$ cat config.mk
export PLATFORM = asap7
export DESIGN_NAME = relu_maxpool2x2
export DESIGN_NICKNAME = d
export VERILOG_FILES = /design/src/rtl/relu_maxpool2x2.sv
export SDC_FILE = /design/constraint.sdc
export NUM_CORES = 1
export LEC_CHECK = 0
export ABC_AREA = 1
export BUFFER_PORTS_ARGS = -buffer_cell BUFx2_ASAP7_75t_R
export CORE_AREA = 1 1 19.3 14
export CORNER = BC
export DETAILED_ROUTE_END_ITERATION = 6
export DIE_AREA = 0 0 20.3 15
export SYNTH_ARGS = -nofsm -noshare
export SYNTH_HDL_FRONTEND = slang
export SYNTH_SLANG_ARGS = --single-unit
$ cat constraint.sdc
# times in ps, capacitances in fF
create_clock -name clk -period 240 [get_ports clk]
set_clock_uncertainty 5 [all_clocks]
set_input_delay 24 -clock clk [delete_from_list [all_inputs] [get_ports clk]]
set_output_delay 24 -clock clk [all_outputs]
set_load 1 [all_outputs]
$ cat src/rtl/relu_maxpool2x2.sv
// ReLU + 2x2/stride-2 max pooling over a channel-major feature map held in BRAM.
// Each output takes five cycles: four tap reads and one fold/write cycle.
module relu_maxpool2x2 #(
    parameter int CHANNELS       = 64,
    parameter int HEIGHT         = 14,
    parameter int WIDTH          = 16,
    parameter int DATA_WIDTH     = 8,
    parameter int IN_ADDR_WIDTH  = 14,
    parameter int OUT_ADDR_WIDTH = 12
) (
    input  logic                      clk,
    input  logic                      rst_n,
    input  logic                      start,
    output logic [IN_ADDR_WIDTH-1:0]  in_addr,
    output logic                      in_en,
    input  logic [DATA_WIDTH-1:0]     in_data,
    output logic [OUT_ADDR_WIDTH-1:0] out_addr,
    output logic [DATA_WIDTH-1:0]     out_data,
    output logic                      out_we,
    output logic                      busy,
    output logic                      done
);

    localparam int NUM_OUT = CHANNELS * (HEIGHT / 2) * (WIDTH / 2);
    localparam int PC_W    = (WIDTH / 2 > 1) ? $clog2(WIDTH / 2) : 1;

    localparam logic [OUT_ADDR_WIDTH-1:0] LAST_OUT = OUT_ADDR_WIDTH'(NUM_OUT - 1);
    localparam logic [OUT_ADDR_WIDTH-1:0] OUT_ONE  = OUT_ADDR_WIDTH'(1);
    localparam logic [PC_W-1:0]           PC_LAST  = PC_W'(WIDTH / 2 - 1);
    localparam logic [PC_W-1:0]           PC_ONE   = PC_W'(1);
    localparam logic [IN_ADDR_WIDTH-1:0]  IN_ONE   = IN_ADDR_WIDTH'(1);
    localparam logic [IN_ADDR_WIDTH-1:0]  ROW_OFF  = IN_ADDR_WIDTH'(WIDTH);
    localparam logic [IN_ADDR_WIDTH-1:0]  PC_STEP  = IN_ADDR_WIDTH'(2);
    localparam logic [IN_ADDR_WIDTH-1:0]  ROW_STEP = IN_ADDR_WIDTH'(WIDTH + 2);

    localparam logic [1:0] IDLE  = 2'd0;
    localparam logic [1:0] ISSUE = 2'd1;
    localparam logic [1:0] FINAL = 2'd2;

    if (HEIGHT % 2 != 0) begin : g_bad_height
        $error("relu_maxpool2x2: HEIGHT must be even");
    end
    if (WIDTH % 2 != 0) begin : g_bad_width
        $error("relu_maxpool2x2: WIDTH must be even");
    end

    logic [1:0]                      state;
    logic [1:0]                      k;
    logic [IN_ADDR_WIDTH-1:0]        base;
    logic [IN_ADDR_WIDTH-1:0]        next_base;
    logic [PC_W-1:0]                 pc;
    logic [OUT_ADDR_WIDTH-1:0]       out_idx;
    logic signed [DATA_WIDTH-1:0]    run_max;
    logic signed [DATA_WIDTH-1:0]    folded;

    assign folded = ($signed(in_data) > run_max) ? $signed(in_data) : run_max;

    // Moving from the last column pair to the next row pair (or the next channel,
    // since HEIGHT is even) is the same +WIDTH+2 step from the current tap 0.
    assign next_base = base + ((pc == PC_LAST) ? ROW_STEP : PC_STEP);

    // NOTE: every register below uses non-blocking assignment so all state updates
    // see the pre-edge values, whatever order the statements appear in.
    always_ff @(posedge clk or negedge rst_n) begin
        if (!rst_n) begin
            state    <= IDLE;
            k        <= 2'd0;
            base     <= '0;
            pc       <= '0;
            out_idx  <= '0;
            run_max  <= '0;
            in_addr  <= '0;
            in_en    <= 1'b0;
            out_addr <= '0;
            out_data <= '0;
            out_we   <= 1'b0;
            busy     <= 1'b0;
            done     <= 1'b0;
        end else begin
            out_we <= 1'b0;
            done   <= 1'b0;
            if (done) begin
                busy <= 1'b0;
            end

            case (state)
                IDLE: begin
                    if (start) begin
                        state   <= ISSUE;
                        k       <= 2'd0;
                        base    <= '0;
                        pc      <= '0;
                        out_idx <= '0;
                        in_addr <= '0;
                        in_en   <= 1'b1;
                        busy    <= 1'b1;
                    end
                end

                ISSUE: begin
                    // Starting from 0 makes the max the ReLU of the window.
                    run_max <= (k == 2'd0) ? '0 : folded;
                    if (k == 2'd3) begin
                        state <= FINAL;
                        in_en <= 1'b0;
                    end else begin
                        k       <= k + 2'd1;
                        in_en   <= 1'b1;
                        in_addr <= k[0] ? (base + ROW_OFF) : (in_addr + IN_ONE);
                    end
                end

                FINAL: begin
                    out_data <= folded;
                    out_addr <= out_idx;
                    out_we   <= 1'b1;
                    if (out_idx == LAST_OUT) begin
                        state <= IDLE;
                        done  <= 1'b1;
                    end else begin
                        state   <= ISSUE;
                        k       <= 2'd0;
                        base    <= next_base;
                        in_addr <= next_base;
                        in_en   <= 1'b1;
                        pc      <= (pc == PC_LAST) ? '0 : pc + PC_ONE;
                        out_idx <= out_idx + OUT_ONE;
                    end
                end

                default: begin
                    state <= IDLE;
                    in_en <= 1'b0;
                end
            endcase
        end
    end

endmodule

$ cat asap7_excerpts/config.mk
# Some lines of asap7/config.mk
# The design's config.mk overrides what is set with ?=.
export DONT_USE_CELLS          = *x1p*_ASAP7* *xp*_ASAP7*
export DONT_USE_CELLS          += SDF* ICG*
export PLACE_DENSITY ?= 0.60
export MIN_ROUTING_LAYER       ?= M2
export MIN_CLK_ROUTING_LAYER   ?= M4
export MAX_ROUTING_LAYER       ?= M7
$ cat asap7_excerpts/tech.lef
# Some lines of asap7/lef/asap7_tech_1x_201209.lef
LAYER M1
  TYPE ROUTING ;
  DIRECTION VERTICAL ;
  PITCH 0.036 ;
  WIDTH 0.018 ;
END M1
LAYER M2
  TYPE ROUTING ;
  DIRECTION HORIZONTAL ;
  WIDTH 0.018 ;
  PITCH 0.045 0.036 ;
END M2
LAYER M3
  TYPE ROUTING ;
  DIRECTION VERTICAL ;
  PITCH 0.036 ;
  WIDTH 0.018 ;
END M3
LAYER M4
  TYPE ROUTING ;
  DIRECTION HORIZONTAL ;
  PITCH 0.048 ;
  WIDTH 0.024 ;
END M4
LAYER M5
  TYPE ROUTING ;
  DIRECTION VERTICAL ;
  PITCH 0.048 ;
  WIDTH 0.024 ;
END M5
LAYER M6
  TYPE ROUTING ;
  DIRECTION HORIZONTAL ;
  PITCH 0.064 ;
  WIDTH 0.032 ;
END M6
LAYER M7
  TYPE ROUTING ;
  DIRECTION VERTICAL ;
  PITCH 0.064 ;
  WIDTH 0.032 ;
  TYPE ROUTING ;
  DIRECTION VERTICAL ;
END M7
# Some lines of asap7/lef/asap7sc7p5t_28_R_1x_220121a.lef
SITE asap7sc7p5t
  CLASS CORE ;
  SIZE 0.054 BY 0.270 ;
END asap7sc7p5t
$ cat asap7_excerpts/setRC.tcl
# Some lines of asap7/setRC.tcl
# kohm/um and fF/um, for estimates until the routed wires are extracted.
set_layer_rc -layer M2 -resistance 4.62311E-02 -capacitance 1.84542E-01
set_layer_rc -layer M3 -resistance 3.63251E-02 -capacitance 1.53955E-01
set_layer_rc -layer M4 -resistance 2.03083E-02 -capacitance 1.89434E-01
set_layer_rc -layer M5 -resistance 1.93005E-02 -capacitance 1.71593E-01
set_layer_rc -layer M6 -resistance 1.18619E-02 -capacitance 1.76146E-01
set_layer_rc -layer M7 -resistance 1.25311E-02 -capacitance 1.47030E-01
set_wire_rc -signal -resistance 3.23151E-02 -capacitance 1.73323E-01
set_wire_rc -clock -resistance 5.13971E-02 -capacitance 1.44549E-01
$ cat asap7_excerpts/cells.lib
/* An excerpt, not the whole library; the values are those that the flow read. It holds, for a
   selection of cell families, the type with the most instances after synthesis. It also covers part
   of the worst setup path after synthesis. Some of that path's arcs have their delay table, in
   full. The other tables are samples, cut to their first index points. Units and nominal
   conditions, the same in each file, are given once. Other cells, attributes and tables are
   omitted. */
/* asap7/lib/NLDM/asap7sc7p5t_INVBUF_RVT_FF_nldm_220122.lib.gz */
library (asap7sc7p5t_INVBUF_RVT_FF_nldm_211120) {
  delay_model : table_lookup;
  capacitive_load_unit (1,ff);
  leakage_power_unit : "1pW";
  time_unit : "1ps";
  voltage_unit : "1V";
  nom_temperature : 0;
  nom_voltage : 0.77;
  operating_conditions (PVT_0P77V_0C) {
    process : 1;
    temperature : 0;
    voltage : 0.77;
  }
  cell (INVx1_ASAP7_75t_R) {
    area : 0.04374;
    leakage_power () {
      value : 32.6162;
    }
    pin (Y) {
      direction : output;
      function : "!A";
      max_capacitance : 46.08;
    }
    pin (A) {
      direction : input;
      capacitance : 0.683716;
    }
  }
}
/* asap7/lib/NLDM/asap7sc7p5t_SIMPLE_RVT_FF_nldm_211120.lib.gz */
library (asap7sc7p5t_SIMPLE_RVT_FF_nldm_250407) {
  lu_table_template (delay_template_7x7) {
    variable_1 : input_net_transition;
    variable_2 : total_output_net_capacitance;
  }
  power_lut_template (power_template_7x7) {
    variable_1 : input_transition_time;
    variable_2 : total_output_net_capacitance;
  }
  cell (NAND2x1_ASAP7_75t_R) {
    area : 0.08748;
    cell_leakage_power : 73.0228;
    leakage_power () {
      value : 73.0228;
    }
    pin (Y) {
      direction : output;
      function : "(!A) + (!B)";
      max_capacitance : 46.08;
      internal_power () {
        related_pin : "B";
        rise_power (power_template_7x7) {
          index_1 ("5, 10, 20");
          index_2 ("0.72, 1.44, 2.88");
          values ( \
            "0.258992, 0.283162, 0.305277", \
            "0.236216, 0.257186, 0.281577", \
            "0.228164, 0.240709, 0.257539" \
          );
        }
      }
    }
    pin (A) {
      direction : input;
      capacitance : 1.07898;
    }
    pin (B) {
      direction : input;
      capacitance : 1.08055;
    }
  }
  cell (NAND3x2_ASAP7_75t_R) {
    area : 0.2916;
    pin (Y) {
      direction : output;
      function : "(!A) + (!B) + (!C)";
      max_capacitance : 92.16;
      timing () {
        related_pin : "A";
        timing_sense : negative_unate;
        timing_type : combinational;
        cell_rise (delay_template_7x7) {
          index_1 ("5, 10, 20, 40, 80, 160, 320");
          index_2 ("1.44, 2.88, 5.76, 11.52, 23.04, 46.08, 92.16");
          values ( \
            "7.392, 9.57676, 13.6905, 21.5681, 37.0275, 67.7513, 129.097", \
            "8.98486, 11.1313, 15.2641, 23.216, 38.7518, 69.5128, 130.896", \
            "11.4915, 14.1875, 18.5609, 26.5269, 42.152, 73.013, 134.404", \
            "15.1197, 18.5901, 24.2868, 33.3329, 49.006, 79.9478, 141.451", \
            "20.6419, 25.1216, 32.5925, 44.3889, 62.7977, 93.9274, 155.492", \
            "29.4331, 35.2642, 44.9796, 60.3432, 84.5317, 121.562, 183.823", \
            "43.946, 51.5119, 64.055, 84.3568, 116.005, 164.605, 239.102" \
          );
        }
      }
    }
    pin (A) {
      direction : input;
      capacitance : 2.8911;
    }
    pin (B) {
      direction : input;
      capacitance : 2.82094;
    }
    pin (C) {
      direction : input;
      capacitance : 2.6173;
    }
  }
  cell (NOR2x2_ASAP7_75t_R) {
    area : 0.1458;
    pin (Y) {
      direction : output;
      function : "(!A * !B)";
      max_capacitance : 92.16;
      timing () {
        related_pin : "B";
        timing_sense : negative_unate;
        timing_type : combinational;
        cell_rise (delay_template_7x7) {
          index_1 ("5, 10, 20, 40, 80, 160, 320");
          index_2 ("1.44, 2.88, 5.76, 11.52, 23.04, 46.08, 92.16");
          values ( \
            "6.09016, 8.06951, 11.8775, 19.3542, 34.1921, 63.8194, 123.039", \
            "7.48035, 9.57951, 13.4041, 20.9057, 35.7729, 65.4195, 124.63", \
            "9.25752, 12.0381, 16.54, 24.08, 38.9748, 68.6449, 127.871", \
            "11.6423, 15.2468, 21.14, 30.3126, 45.4381, 75.0007, 134.34", \
            "14.76, 19.5049, 27.2185, 39.2934, 57.8292, 88.1072, 147.358", \
            "18.9692, 25.131, 35.1373, 51.0353, 75.4672, 112.901, 173.518", \
            "24.5708, 32.5985, 45.5831, 66.4232, 98.5469, 147.987, 223.113" \
          );
        }
      }
    }
    pin (A) {
      direction : input;
      capacitance : 2.10831;
    }
    pin (B) {
      direction : input;
      capacitance : 2.22658;
    }
  }
}
/* asap7/lib/NLDM/asap7sc7p5t_SEQ_RVT_FF_nldm_220123.lib */
library (asap7sc7p5t_SEQ_RVT_FF_nldm_220123) {
  lu_table_template (delay_template_7x7) {
    variable_1 : input_net_transition;
    variable_2 : total_output_net_capacitance;
  }
  power_lut_template (passive_power_template_7x1) {
    variable_1 : input_transition_time;
  }
  cell (DFFASRHQNx1_ASAP7_75t_R) {
    area : 0.37908;
    leakage_power () {
      value : 190.671;
    }
    pin (QN) {
      direction : output;
      function : "IQN";
      max_capacitance : 46.08;
      timing () {
        related_pin : "CLK";
        timing_sense : non_unate;
        timing_type : rising_edge;
        cell_rise (delay_template_7x7) {
          index_1 ("5, 10, 20, 40, 80, 160, 320");
          index_2 ("0.72, 1.44, 2.88, 5.76, 11.52, 23.04, 46.08");
          values ( \
            "36.9439, 40.4758, 46.3054, 55.9834, 72.4464, 103.23, 163.707", \
            "38.459, 42.001, 47.8334, 57.5094, 74.0094, 104.727, 165.441", \
            "41.1668, 44.7092, 50.5411, 60.2201, 76.7139, 107.432, 168.159", \
            "45.1073, 48.6359, 54.4694, 64.1477, 80.6348, 111.372, 172.001", \
            "50.24, 53.786, 59.6159, 69.2883, 85.7843, 116.456, 177.253", \
            "56.9003, 60.432, 66.263, 75.9417, 92.3965, 123.158, 183.723", \
            "64.9872, 68.507, 74.3301, 83.9773, 100.474, 131.281, 191.669" \
          );
        }
      }
    }
    pin (CLK) {
      direction : input;
      capacitance : 0.503152;
      internal_power () {
        when : "(!D * !RESETN * !SETN * !QN)";
        rise_power (passive_power_template_7x1) {
          index_1 ("5, 10, 20");
          values ( \
            "0.3345, 0.32966, 0.324972" \
          );
        }
      }
    }
    pin (D) {
      direction : input;
      capacitance : 0.623429;
    }
    pin (RESETN) {
      direction : input;
      capacitance : 0.802909;
    }
    pin (SETN) {
      direction : input;
      capacitance : 1.16446;
    }
    ff (IQN,IQNN) {
      clear : "!SETN";
      clocked_on : "CLK";
      next_state : "!D";
      preset : "!RESETN";
    }
  }
}
Use of the excerpt's cells after synthesis:

Cells by type
* INVx1: number 90, area 3.937 sq um
* NAND2x1: number 79, area 6.911 sq um
* DFFASRHQNx1: number 78, area 29.568 sq um
* NOR2x2: number 5, area 0.729 sq um
* NAND3x2: number 1, area 0.292 sq um
* other types (33): number 355, area 38.943 sq um
* total: number 608, area 80.380 sq um

Cell delays on the worst setup path before layout:

Ideal clock, no wire load.

* path kind: flip-flop to flip-flop
* clock arrival at the launching flip-flop: 0.0 ps

Arcs
* DFFASRHQNx1: timing arc CLK to QN, edge in and out rise to rise, input transition 0.0 ps, fanout 5, output load 5.85 fF, cell delay 54.7 ps
* NOR2x2: timing arc A to Y, edge in and out rise to fall, input transition 44.3 ps, fanout 2, output load 3.97 fF, cell delay 19.3 ps
* NAND3x2: timing arc A to Y, edge in and out fall to rise, input transition 22.0 ps, fanout 3, output load 4.57 fF, cell delay 17.3 ps
* NOR3x2: timing arc A to Y, edge in and out rise to fall, input transition 24.5 ps, fanout 3, output load 4.72 fF, cell delay 16.3 ps
* NAND2x2: timing arc B to Y, edge in and out fall to rise, input transition 22.4 ps, fanout 1, output load 2.23 fF, cell delay 12.2 ps
* NOR2x2: timing arc B to Y, edge in and out rise to fall, input transition 16.5 ps, fanout 2, output load 3.32 fF, cell delay 11.3 ps
* NAND2x2: timing arc B to Y, edge in and out fall to rise, input transition 18.1 ps, fanout 2, output load 2.18 fF, cell delay 11.1 ps
* OAI21x1: timing arc A2 to Y, edge in and out rise to fall, input transition 18.5 ps, fanout 9, output load 10.85 fF, cell delay 29.2 ps
* NOR2x2: timing arc B to Y, edge in and out fall to rise, input transition 52.4 ps, fanout 9, output load 11.23 fF, cell delay 32.6 ps
* BUFx12f: timing arc A to Y, edge in and out rise to rise, input transition 44.9 ps, fanout 10, output load 17.62 fF, cell delay 23.4 ps
* NAND2x2: timing arc B to Y, edge in and out rise to fall, input transition 14.9 ps, fanout 1, output load 2.22 fF, cell delay 8.1 ps
* NAND2x2: timing arc B to Y, edge in and out fall to rise, input transition 10.6 ps, fanout 1, output load 0.62 fF, cell delay 6.8 ps

* data arrival time: 242.4 ps
* data required time: 220.1 ps
* setup slack: -22.3 ps

==> results_dict.tcl <==
set metrics [dict create \
    status "finished, final reports clean" \
    syn_avg_cell_area_um2 0.132 \
    synthAdderAreaFrac_pct 0.163 \
    grt_overflow 0 \
    p_int_mw 1.13 \
    yosysWarnings 1 \
    seqCellArea_um2 29.6 \
    drt-initial-drc-count 140 \
    drc_errors 0 \
    crit_fanout 14 \
    p_total_mw 2.14 \
    hold_path.class "in2reg" \
    synth-compound-area-share_pct 21.4 \
    switching_share_pct 47.3 \
    power_frac_clock_pct 16.3 \
    grt_pass1_wl_mm 2.64 \
    dp_hpwl_mm 1.22 \
    nets 783 \
    port_buffers 48 \
    clock_latency_ps 49 \
    num_rows 47 \
    ant_nets 0 \
    diodes 0 \
    end_kind "flip-flop" \
    numCtsBuffers 9 \
    synth_comb_area_leader "simple AND/OR/NAND/NOR gates" \
    cts-root-buf "BUFx4" \
    hold_viol 0 \
    cts_max_level 3 \
    comb_power_share_pct 56.2 \
    synth_cells 608 \
    grt_max_degree 33 \
    relSlewSlack_pct 72.3 \
    drt-m2-wl_um 781 \
    dieArea_um2 305 \
    wl_m4_um 129 \
    fin_crit_ps 231 \
    cellPowerDensity_nw_per_um2 22800 \
    grt_usage_pct 6.82 \
    p_switching_mw 1.01 \
    worstSetupPathType "reg2reg" \
    synth.distinct_cells 38 \
    setup_viol 0 \
    wl_per_cell_um 1.89 \
    maxSlewViolCount 0 \
    initial_core_util_pct 34.7 \
    n_fill_cell 1232 \
    synthesis.area_um2 80.4 \
    first_global_vias 5011 \
    firstDrtPassIters 3 \
    timing.final.crit_share_pct 96.4 \
    pwr-share-seq_pct 27.5 \
    synthSimpleGateAreaFrac_pct 29.1 \
    clk_pin_slew_ps 19 \
    cp.required_ps 270 \
    coreArea_um2 232 \
    dr_total_vias 5570 \
    layoutNonFillerInstCount 871 \
    ys_ff_latch 78 \
    synth_xor_area_share_pct 3.79 \
    seq_area_frac_synth_pct 36.8 \
    ios 49 \
    layout-drive-gt1-share_pct 25.6 \
    cts_tree "built" \
    routed_via_density 6.39 \
    timing.fmax_mhz 4320 \
    wl_m3_um 706 \
    start_kind "flip-flop" \
    p_leak_nw 49.8 \
    cts.sinks 78 \
    place_congestion 0.564 \
    clockBufferDepth 2 \
    dp_cells 844 \
    multi_input_area_um2 43.8 \
    critPathArrivalTime_ps 262 \
    routed_wl_mm 1.65 \
    max-cap-violations 0 \
    area_delta_synth_final_pct 17.0 \
    fp.dieW_um 20.3 \
    die_y_um 15 \
    worst_slew_pin_slew_ps 88.6 \
    irDropWorstVdd_uv 6010 \
    rsz0062_at_grt "true" \
]
## layout by cell type (no fill, tap or decap), types with 2 or more instances in the layout
cell         count
TIEHIx1         78
BUFx6f           6
NAND2x2         16
OAI21x1         61
AND3x1           7
INVx3            4
BUFx2           56
AO21x1          57
NOR3x1           6
INVx8            2
BUFx12           2
OA21x2          15
NOR2x2           5
NAND3x1         18
AO32x1           2
BUFx4            9
NOR2x1          66
NAND2x1         79
AOI21x1         25
BUFx3           37
OR3x1            2
XOR2x2          18
AND2x2          16
INVx1           89
INVx2            4
OR4x1            5
DFFASRHQNx1     78
AND4x1           2
## power by group through the flow
| stage | Clock, mW | Sequential, mW | Combinational [mW] |
|---|---|---|---|
| after floorplan | 0 | 0.589 | 0.999 |
| after global placement | 0 | 0.599 | 1.20 |
| after detailed placement | 0 | 0.600 | 1.20 |
| after CTS | 0.355 | 0.589 | 1.20 |
| after global routing | 0.370 | 0.596 | 1.27 |
| final | 0.349 | 0.589 | 1.20 |
## layout make-up
| cell class | count | area share [%] |
|---|---|---|
| Clock buffer | 12 | 1.55 |
| Clock inverter | 4 | 0.356 |
| Inverter | 97 | 4.85 |
| Multi-Input combinational cell | 409 | 46.5 |
| Sequential cell | 78 | 31.4 |
| Tap cell | 94 | 2.91 |
| Tie cell | 78 | 3.63 |
| Timing Repair Buffer | 99 | 8.76 |
## synthesized netlist by cell type
| cell type | instances | area share (%) |
|---|---|---|
| AOI22x1 | 1 | 0.18 |
| NAND2x2 | 16 | 2.9 |
| NAND2x1 | 79 | 8.6 |
| AND2x2 | 16 | 1.7 |
| NAND3x1 | 18 | 3.6 |
| AND3x4 | 1 | 0.25 |
| BUFx2 | 12 | 1.1 |
| BUFx12f | 2 | 0.65 |
| OAI21x1 | 61 | 8.9 |
| NOR2x1 | 66 | 7.2 |
| NOR2x2 | 5 | 0.91 |
| INVx1 | 90 | 4.9 |
| OAI22x1 | 1 | 0.18 |
| OA21x2 | 15 | 1.9 |
| DFFASRHQNx1 | 78 | 37 |
| XOR2x2 | 18 | 3.6 |
| NAND3x2 | 1 | 0.36 |
| XNOR2x2 | 1 | 0.20 |
| BUFx3 | 3 | 0.33 |
| AND3x1 | 7 | 0.76 |
| BUFx4f | 3 | 0.44 |
| AOI21x1 | 25 | 3.6 |
| OR3x1 | 2 | 0.22 |
| AND4x1 | 2 | 0.25 |
| AO21x1 | 57 | 6.2 |
| INVx8 | 2 | 0.36 |
| MAJx2 | 1 | 0.16 |
| BUFx6f | 2 | 0.36 |
| INVx2 | 4 | 0.29 |
| AO22x1 | 1 | 0.16 |
| NOR3x1 | 6 | 1.2 |
| TIEHIx1 | 1 | 0.054 |
| OR2x2 | 1 | 0.11 |
| BUFx8 | 1 | 0.22 |
| INVx3 | 1 | 0.091 |
| AO32x1 | 2 | 0.29 |
| NOR3x2 | 1 | 0.36 |
| OR4x1 | 5 | 0.63 |
## critical path: stages (launching register included)
cell and delay [ps]:
DFFASRHQNx1 61, INVx8 9, NAND3x2 18, NOR3x2 17, NAND3x1 16, NOR2x1 14
AOI21x1 23, NAND2x1 12, BUFx6f 21, OAI21x1 13
## layer usage
metal | share of wire [%] | track usage (%)
M7 | 0 | 0
M5 | 1.7 | 1.24
M2 | 47 | 18.2
M3 | 43 | 11.8
M6 | 0 | 0
M4 | 7.8 | 2.17
## cell families (layout without fill, tap and decap cells)
| family | count (synthesis) | in the layout |
|---|---|---|
| simple gates | 226 | 226 |
| compound gates | 163 | 163 |
| buf+inv | 120 | 212 |
| flops | 78 | 78 |
| xor+xnor | 19 | 19 |
| fa+ha+maj | 1 | 1 |
| other cells | 1 | 78 |
## stage by stage
stage	utilization [%]	area (um2)	hold WS [ps]	setup TNS (ps)	setup slack (ps)
floorplan	-	83.8	2.10	-179	-17.2
global placement	39.4	91.3	35.1	0	7.64
detailed placement	39.4	91.3	34.8	0	4.34
CTS	40.4	93.6	0.382	0	2.27
global route	40.6	94.1	0.511	-0.583	-0.441
finish	40.6	94.1	1.40	0	8.66
## state kept, by name, summed over array words and instances (netlist names)
name and count:
base 13, busy 1, done 1, in_addr 14, in_en 1, k 2
out_addr 12, out_data 8, out_idx 12, out_we 1, pc 3, run_max 8
state 2
## repair_timing
item                                    4_1_cts  5_1_grt
endpoints found under the setup margin        0       29
setup buffers                                 0        4
endpoints found under the hold margin        28        0
gates resized for setup                       0        6
hold buffers                                  7        0
## worst paths after layout
path	end	depth (start not counted)	start	slack, ps
max	in_addr[13]$_DFFE_PN0P_	9	out_idx[3]$_DFFE_PN0P_	9
min	out_data[7]$_DFFE_PN0P_	4	in_data[7]	1
max in group asynchronous	out_data[5]$_DFFE_PN0P_	5	rst_n	172
min reg2reg	in_en$_DFFE_PN0P_	1	in_en$_DFFE_PN0P_	35
max reg2reg	in_addr[13]$_DFFE_PN0P_	9	out_idx[3]$_DFFE_PN0P_	9
min in group asynchronous	run_max[5]$_DFFE_PN0P_	5	rst_n	17
Note: power is estimated with default switching activity, not from simulation.
